$ cat config.mk
export PLATFORM = ihp-sg13g2
export DESIGN_NAME = countdown_ctrl
export DESIGN_NICKNAME = d
export VERILOG_FILES = /design/src/rtl/countdown_ctrl.sv
export SDC_FILE = /design/constraint.sdc
export NUM_CORES = 1
export LEC_CHECK = 0
export BUFFER_PORTS_ARGS = -buffer_cell sg13g2_buf_2
export CAP_MARGIN = 5
export CORE_MARGIN = 20
export CORE_UTILIZATION = 61
export CTS_CLUSTER_SIZE = 7
export DETAILED_ROUTE_END_ITERATION = 10
export PLACE_DENSITY = 0.82
export SLEW_MARGIN = 20
export SYNTH_ARGS = -nofsm -noshare
export SYNTH_HDL_FRONTEND = slang
export SYNTH_SLANG_ARGS = --single-unit
$ cat constraint.sdc
create_clock -name clk -period 1.41 [get_ports clk]
set_clock_uncertainty 0.15 [all_clocks]
set_input_delay 0.141 -clock clk [delete_from_list [all_inputs] [get_ports clk]]
set_output_delay 0.141 -clock clk [all_outputs]
set_load 0.05 [all_outputs]
$ cat src/rtl/countdown_ctrl.sv
// Control front-end for the countdown timer: conditions four raw push-buttons,
// holds the user's start value and sequences SETUP -> RUN -> EXPIRED.
module countdown_ctrl #(
  parameter int DEBOUNCE_CYCLES = 250000,
  parameter int DEFAULT_SEC     = 4,
  parameter int MAX_SEC         = 9
) (
  input  logic       clk,
  input  logic       rst_n,
  input  logic       btn_up,
  input  logic       btn_down,
  input  logic       btn_start,
  input  logic       btn_stop,
  input  logic [3:0] cur_sec,
  output logic       set,
  output logic [3:0] new_sec,
  output logic       running,
  output logic       expired,
  output logic       timeout
);

  if (MAX_SEC > 15 || MAX_SEC < 0 || DEFAULT_SEC > MAX_SEC || DEFAULT_SEC < 0 ||
      DEBOUNCE_CYCLES < 1) begin : g_param_check
    $error("countdown_ctrl: illegal MAX_SEC/DEFAULT_SEC/DEBOUNCE_CYCLES");
  end

  localparam int                CNT_W    = $clog2(DEBOUNCE_CYCLES + 1);
  localparam logic [CNT_W-1:0]  CNT_LAST = CNT_W'(DEBOUNCE_CYCLES - 1);
  localparam logic [3:0]        MAX_VAL  = 4'(MAX_SEC);
  localparam logic [3:0]        DEF_VAL  = 4'(DEFAULT_SEC);

  // Button bit order: 0 = up, 1 = down, 2 = start, 3 = stop
  logic [3:0]       btn_s;
  logic [3:0]       sync1_r;
  logic [3:0]       sync2_r;
  logic [3:0]       db_r;
  logic [3:0]       db_d_r;
  logic [3:0]       press_r;
  logic [CNT_W-1:0] cnt_r [4];

  assign btn_s = {btn_stop, btn_start, btn_down, btn_up};

  // Synchronise, debounce and edge-detect every button
  always_ff @(posedge clk or negedge rst_n) begin
    if (!rst_n) begin
      sync1_r <= 4'b0000;
      sync2_r <= 4'b0000;
      db_r    <= 4'b0000;
      db_d_r  <= 4'b0000;
      press_r <= 4'b0000;
      for (int i = 0; i < 4; i++) begin
        cnt_r[i] <= {CNT_W{1'b0}};
      end
    end else begin
      sync1_r <= btn_s;
      sync2_r <= sync1_r;
      db_d_r  <= db_r;
      press_r <= db_r & ~db_d_r;
      for (int i = 0; i < 4; i++) begin
        if (sync2_r[i] == db_r[i]) begin
          cnt_r[i] <= {CNT_W{1'b0}};
        end else if (cnt_r[i] == CNT_LAST) begin
          db_r[i]  <= sync2_r[i];
          cnt_r[i] <= {CNT_W{1'b0}};
        end else begin
          cnt_r[i] <= cnt_r[i] + {{(CNT_W-1){1'b0}}, 1'b1};
        end
      end
    end
  end

  typedef enum logic [1:0] {
    ST_SETUP   = 2'd0,
    ST_RUN     = 2'd1,
    ST_EXPIRED = 2'd2
  } state_t;

  state_t     state_r;
  logic [3:0] setting_r;
  logic       set_r;
  logic       running_r;
  logic       expired_r;
  logic       timeout_r;

  logic up_press_s;
  logic down_press_s;
  logic start_press_s;
  logic stop_press_s;

  assign up_press_s    = press_r[0];
  assign down_press_s  = press_r[1];
  assign start_press_s = press_r[2];
  assign stop_press_s  = press_r[3];

  // Sequencer; outputs are updated together with the state they decode
  always_ff @(posedge clk or negedge rst_n) begin
    if (!rst_n) begin
      state_r   <= ST_SETUP;
      setting_r <= DEF_VAL;
      set_r     <= 1'b1;
      running_r <= 1'b0;
      expired_r <= 1'b0;
      timeout_r <= 1'b0;
    end else begin
      timeout_r <= 1'b0;
      case (state_r)
        ST_SETUP: begin
          if (up_press_s && !down_press_s && setting_r != MAX_VAL) begin
            setting_r <= setting_r + 4'd1;
          end else if (down_press_s && !up_press_s && setting_r != 4'd0) begin
            setting_r <= setting_r - 4'd1;
          end else begin
            setting_r <= setting_r;
          end
          if (start_press_s) begin
            state_r   <= ST_RUN;
            set_r     <= 1'b0;
            running_r <= 1'b1;
          end else begin
            state_r   <= ST_SETUP;
          end
        end
        ST_RUN: begin
          // Stop outranks expiry, so a late stop never produces a timeout
          if (stop_press_s) begin
            state_r   <= ST_SETUP;
            set_r     <= 1'b1;
            running_r <= 1'b0;
          end else if (cur_sec == 4'd0) begin
            state_r   <= ST_EXPIRED;
            running_r <= 1'b0;
            expired_r <= 1'b1;
            timeout_r <= 1'b1;
          end else begin
            state_r   <= ST_RUN;
          end
        end
        ST_EXPIRED: begin
          if (start_press_s || stop_press_s) begin
            state_r   <= ST_SETUP;
            set_r     <= 1'b1;
            expired_r <= 1'b0;
          end else begin
            state_r   <= ST_EXPIRED;
          end
        end
        default: begin
          state_r   <= ST_SETUP;
          set_r     <= 1'b1;
          running_r <= 1'b0;
          expired_r <= 1'b0;
        end
      endcase
    end
  end

  assign set     = set_r;
  assign new_sec = setting_r;
  assign running = running_r;
  assign expired = expired_r;
  assign timeout = timeout_r;

endmodule
==> out/metrics.cfg, run 1 <==
[outcome]
outcome = complete, but fails checks
violations = fanout limit

[critical_path]
r2r_start = cnt_r[7]
cp_top_family = simple AND/OR/NAND/NOR gates
path_buf_inv = 0
crit_required_ns = 1.48
setup.worst_path.start_class = register
critPathMaxFanout = 6
worstPathCellList = nand3_1, or4_1, or3_1, a21oi_2
crit_type = reg -> reg
crit_arrival_ns = 1.40
r2r-end = cnt_r[16]
critical_path.max_stage_delay_ns = 0.32
slowest_stage = or4_1
r2r_slack_ns = 0.08
r2r_cells = 4
cp-end-kind = register
crit_start = cnt_r[7]

[clock_network]
clk_pin_slew_worst_paths_ns = 0.04
htreeDepth = 4
cts_resized = 0
cts_inserted_buffers = 17
cts_sinks = 102
clk_latency_ns = 0.35
cts_tree = done
root_buffer = buf_4
cts_buffer_depth = 2

[timing]
slew_headroom_pct = 85.3
rsz0062_at_grt = false
setup-tns-final_ns = 0
finalCriticalPeriod_ns = 1.33
hold_slack_ns = 0.00749
drv_fanout = 1
timing.fmax_mhz = 751
worst_slew_pin_slew_ns = 0.370
hold_violations = 0
setup_viol = 0
fin_crit_sh_pct = 94.4
drv_slew = 0

[place]
gp_congestion = 0.484
io_buffers = 17
place_hpwl_um = 8850

[finish]
fillers = 642
nets = 569
antenna-diode-count = 0
post_route_cells_drive_above_1_share_pct = 8.29
area_growth_pct = 8.76

[yosys]
synthMuxAreaShare_pct = 1.21
yosys.area.top_type = dfrbpq_1
synth_comb_area_leader = simple AND/OR/NAND/NOR gates
ys_warn_count = 1
synth_area_mm2 = 0.00903
synth-xor-area-share_pct = 9.64
synthFlopType = dfrbpq_1
yosysTopAreaCellShare_pct = 55.3
ys_top_cells_by_area = dfrbpq_1 55%, xnor2_1 6.1%, nor2_1 5.8%
synth_common_cells = 102 x dfrbpq_1, 72 x nor2_1, 38 x xnor2_1
synth_fp_nets = 516
synth.most_common_cell = dfrbpq_1
avgSynthCellArea_um2 = 17.8
synth-compound-area-share_pct = 4.60
synth_cell_types = 31
synthSimpleGateAreaFrac_pct = 24.4
synth_cells = 506
yosys_register_bits = 102
yosysSeqAreaShare_pct = 55.3

[floorplanning]
taps = 0
io_pins = 18
dieArea_mm2 = 0.0261
start_util_pct = 63.5
num_rows = 31
die_y_um = 162
die_w_um = 162
fp.coreArea_mm2 = 0.0142

[route]
final_antenna_net_count = 0
wl_per_cell_um = 21.6
via_count = 3640
wl_metal3_um = 5320
metal4WireLength_um = 237
wl_metal2_um = 6710
drc = 0
drtPass1Iterations = 4
via_per_inst = 6.42
initialDrtViolationCount = 252
wirelength_um = 12300

[worst_hold_path]
hp-class = in -> reg
hold_path.startpoint = cur_sec[0]
min_to = state_r[1]
hold_depth = 5

[power]
total_leakage_power_nw = 330
powerDensity_mw_per_mm2 = 577
irDropWorstVdd_mv = 10.0

[global_routing]
overflow = 0
grtUsageTotal_pct = 6.74
grt_max_degree = 17
antenna_found_initial = 0
grt_pass1_wl_um = 20900
grt_pass1_vias = 3576

[run]
max_cap_violations = 0

where the power goes:
part	internal, W	switching (W)
Sequential	0.00393	0.0000244
Combinational	0.0000511	0.0000735
Clock	0.000879	0.000702
Total	0.00486	0.000800
flip-flops by register name, summed over array words and instances, names as in the netlist:
signal	flops
set	1
running	1
sync2_r	4
timeout	1
state_r	2
db_r	4
new_sec	4
cnt_r	72
sync1_r	4
db_d_r	4
expired	1
press_r	4
through the flow:
stage | util [%] | total power (W) | cells | setup slack (ns) | cell area (um^2)
4_1_cts | 68.7 | 0.00569 | 562 | 0.0694 | 9780
2_1_floorplan | - | 0.00405 | 506 | 0.188 | 9030
6_report | 69.0 | 0.00566 | 567 | 0.0790 | 9820
3_5_place_dp | 64.8 | 0.00412 | 528 | 0.0795 | 9220
3_3_place_gp | 64.8 | 0.00411 | 528 | 0.134 | 9220
5_1_grt | 69.0 | 0.00581 | 567 | 0.00129 | 9820
cells in the final DEF (no fill, tap or decap), types with 7 or more instances in the layout:
cell	n
dlygate4sd3_1	7
buf_8	18
and4_1	7
nor3_1	18
nor2b_1	13
or3_1	7
buf_2	23
buf_1	40
xnor2_1	38
nor2_1	72
nor4_1	17
nand3_1	24
nand2_1	21
inv_1	32
xor2_1	22
a21oi_1	16
o21ai_1	23
nand4_1	25
dfrbpq_1	102
per-layer routing:
metal | vias to the layer above | track usage, % | part of all wire [%]
Metal5 | - | 0 | 0
Metal4 | 0 | 0 | 1.9
Metal3 | 64 | 9.87 | 43
Metal2 | 1659 | 18.1 | 55
Metal1 | 1917 | - | -
worst max-delay path by stage:
stage           endpoint  slack, ns  cells past startpoint
3_5_place_dp   cnt_r[61]       0.08                      6
3_3_place_gp   cnt_r[16]       0.13                      4
4_1_cts        cnt_r[31]       0.07                      5
2_1_floorplan  cnt_r[16]       0.19                      5
6_report       cnt_r[16]       0.08                      4
5_1_grt        cnt_r[17]      0.001                      5
worst register-to-register path: stages, from the launching register on:
cell	delay (ns)
dfrbpq_1	0.24
nand3_1	0.27
or4_1	0.32
or3_1	0.16
a21oi_2	0.07
cell families (layout without fill, tap and decap cells):
family,after synthesis,count (layout)
AND/OR/NAND/NOR,234,234
flip-flops,102,102
XOR/XNOR,60,60
buffers and inverters,60,121
AO/OA/AOI/OAI,44,44
multiplexers,6,6
what timing repair did:
action	4_1_cts	5_1_grt
hold buffers	7	0
setup buffers	0	5
endpoints found under the hold margin	8	0
endpoints found under the setup margin	0	4
cell type report:
| cell class | instances | area, um^2 | share of cell area, % |
|---|---|---|---|
| Clock buffer | 17 | 392 | 3.99 |
| Timing Repair Buffer | 72 | 660 | 6.72 |
| Multi-Input combinational cell | 344 | 3600 | 36.6 |
| Clock inverter | 10 | 54.4 | 0.554 |
| Sequential cell | 102 | 5000 | 50.9 |
| Inverter | 22 | 120 | 1.22 |
No activity file was read; power rests on OpenSTA's default activity.
==> inputs of run 2 (changes only) <==
Clock period 1.41 ns to 1.4 ns, I/O delays scaled along.
==> out/metrics.cfg, run 2 (synthesized netlist as in run 1, its figures left out) <==
[outcome]
outcome = complete, but fails checks
violations = fanout limit

[floorplanning]
io_pins = 18  ; unchanged
start_util_pct = 63.5  ; unchanged
die_w_um = 162  ; unchanged
taps = 0  ; unchanged
fp.coreArea_mm2 = 0.0142  ; unchanged
num_rows = 31  ; unchanged
dieArea_mm2 = 0.0261  ; unchanged
die_y_um = 162  ; unchanged

[finish]
nets = 571  ; +0.35%
final_cell_mix = 102 x dfrbpq_1, 72 x nor2_1, 40 x buf_1
final_common_cell = dfrbpq_1
antenna-diode-count = 0  ; unchanged
area_growth_pct = 9.14
final_cell_area_mm2 = 0.00986  ; +0.35%
largest_reg_flops = 72  ; unchanged
regMostFlops = cnt_r
post_route_cells_drive_above_1_share_pct = 8.44  ; +0.15 points

[power]
power.net_switching_w = 0.000798  ; -0.33%
pwr-share-comb_pct = 2.3  ; about the same
pwr-share-seq_pct = 70.0  ; about the same
powerDensity_mw_per_mm2 = 578  ; +0.26%
sw_frac_of_total_pct = 14.0  ; -0.13 points
irDropWorstVdd_mv = 7.77  ; -23%
total_leakage_power_nw = 329  ; -0.33%
p_total_w = 0.00570  ; +0.61%
internal_power_w = 0.00490  ; +0.76%
p_clk_share_pct = 27.8  ; about the same

[timing]
finalCriticalPeriod_ns = 1.33  ; +0.00367 ns
worst_slew_pin_slew_ns = 0.375  ; +0.00528 ns
finalWorstSetupSlack_ns = 0.0654  ; -0.0137 ns
timing.fmax_mhz = 749  ; -0.27%
setup_viol = 0  ; unchanged
setup-tns-final_ns = 0  ; unchanged
fin_crit_sh_pct = 95.3  ; +0.94 points
rsz0062_at_grt = false
slew_headroom_pct = 85.0  ; -0.21 points
drv_fanout = 1  ; unchanged
hold_violations = 0  ; unchanged
drv_slew = 0  ; unchanged

[route]
final_antenna_net_count = 0  ; unchanged
via_per_inst = 6.38  ; -0.68%
drtPass1Iterations = 4  ; unchanged
drc = 0  ; unchanged
via_count = 3628  ; -0.33%
initialDrtViolationCount = 233  ; -7.5%
wl_per_cell_um = 21.6  ; -0.17%
wirelength_um = 12300  ; +0.18%

[critical_path]
crit_arrival_ns = 1.40  ; about the same
path_buf_inv = 0  ; unchanged
critPathMaxFanout = 6  ; unchanged
critical_path.max_stage_delay_ns = 0.32  ; about the same
cp-end-kind = register
setup.worst_path.start_class = register
slowest_stage = or4_1
crit_required_ns = 1.47  ; about the same
cp_top_family = simple AND/OR/NAND/NOR gates
worstPathCellList = nand3_1, or4_1, or3_1, a21oi_2
crit_type = reg -> reg

[global_routing]
antenna_found_initial = 0  ; unchanged
grtUsageTotal_pct = 6.75  ; +0.0076 points
overflow = 0  ; unchanged
grt_pass1_vias = 3581  ; +0.14%
grt_pass1_wl_um = 20900  ; +0.17%
grt_max_degree = 17  ; unchanged

[run]
max_cap_violations = 0  ; unchanged

[place]
pre_cts_ws_ns = 0.0695  ; -0.0100 ns
post_dp_cell_area_mm2 = 0.00922  ; unchanged
io_buffers = 17  ; unchanged
place_hpwl_um = 8850  ; unchanged
gp_congestion = 0.484  ; unchanged

[clock_network]
cts_buffer_depth = 2  ; unchanged
root_buffer = buf_4
htreeDepth = 4  ; unchanged
clk_pin_slew_worst_paths_ns = 0.04  ; about the same
cts_tree = done
clk_latency_ns = 0.34  ; about the same
cts_inserted_buffers = 17  ; unchanged
cts_sinks = 102  ; unchanged

[worst_hold_path]
hp-class = in -> reg

[run 2: power by group through the flow]
stage               logic (W)  registers [W]  clock network [W]
floorplan           0.0000542        0.00402                  0
global placement     0.000112        0.00403                  0
detailed placement   0.000116        0.00403                  0
CTS                  0.000130        0.00399            0.00162
global route         0.000144        0.00399            0.00173
finish               0.000129        0.00399            0.00158
[run 2: layout make-up]
class                   instances  area, um^2
flip-flops and latches        102        5000
fillers                       639        4370
multi-input cells             344        3600
repair buffers                 74         693
clock buffers                  17         392
inverters                      22         120
clock inverters                10        54.4
[run 2: worst min-delay path, delay by kind of cell]
family                 cells  cell delay [ns]
and+or+nand+nor            4             0.29
buffers and inverters      1             0.05
[run 2: final timing paths]
kind | start | end | slack, ns | cells after the start
setup reg to reg | cnt_r[7] | cnt_r[16] | 0.07 | 4
hold reg to reg | sync1_r[1] | sync2_r[1] | 0.04 | 0
max in group asynchronous | rst_n | cnt_r[2] | 0.38 | 4
setup / recovery | cnt_r[7] | cnt_r[16] | 0.07 | 4
min in group asynchronous | rst_n | cnt_r[60] | 0.28 | 2
hold / removal | cur_sec[2] | state_r[1] | 0.02 | 5
[run 2: repair_timing]
| action | CTS | global route |
|---|---|---|
| setup buffers | 0 | 5 |
| setup endpoints to repair | 0 | 8 |
| resized for setup | 0 | 1 |
| hold buffers | 8 | 1 |
| hold endpoints to repair | 8 | 1 |
[run 2: layer usage]
metal | global-route usage [%] | wire (um)
Metal3 | 9.87 | 5320
Metal5 | 0 | 0
Metal4 | 0 | 415
Metal2 | 18.1 | 6550
[run 2: through the flow]
step | util (%) | hold slack (ns) | std cells
final | 69.3 | 0.0212 | 569
after global routing | 69.3 | 0.00948 | 569
after CTS | 68.9 | 0.00149 | 563
after detailed placement | 64.8 | 0.0363 | 528
after global placement | 64.8 | 0.0347 | 528
after floorplan | - | 0.0222 | 506
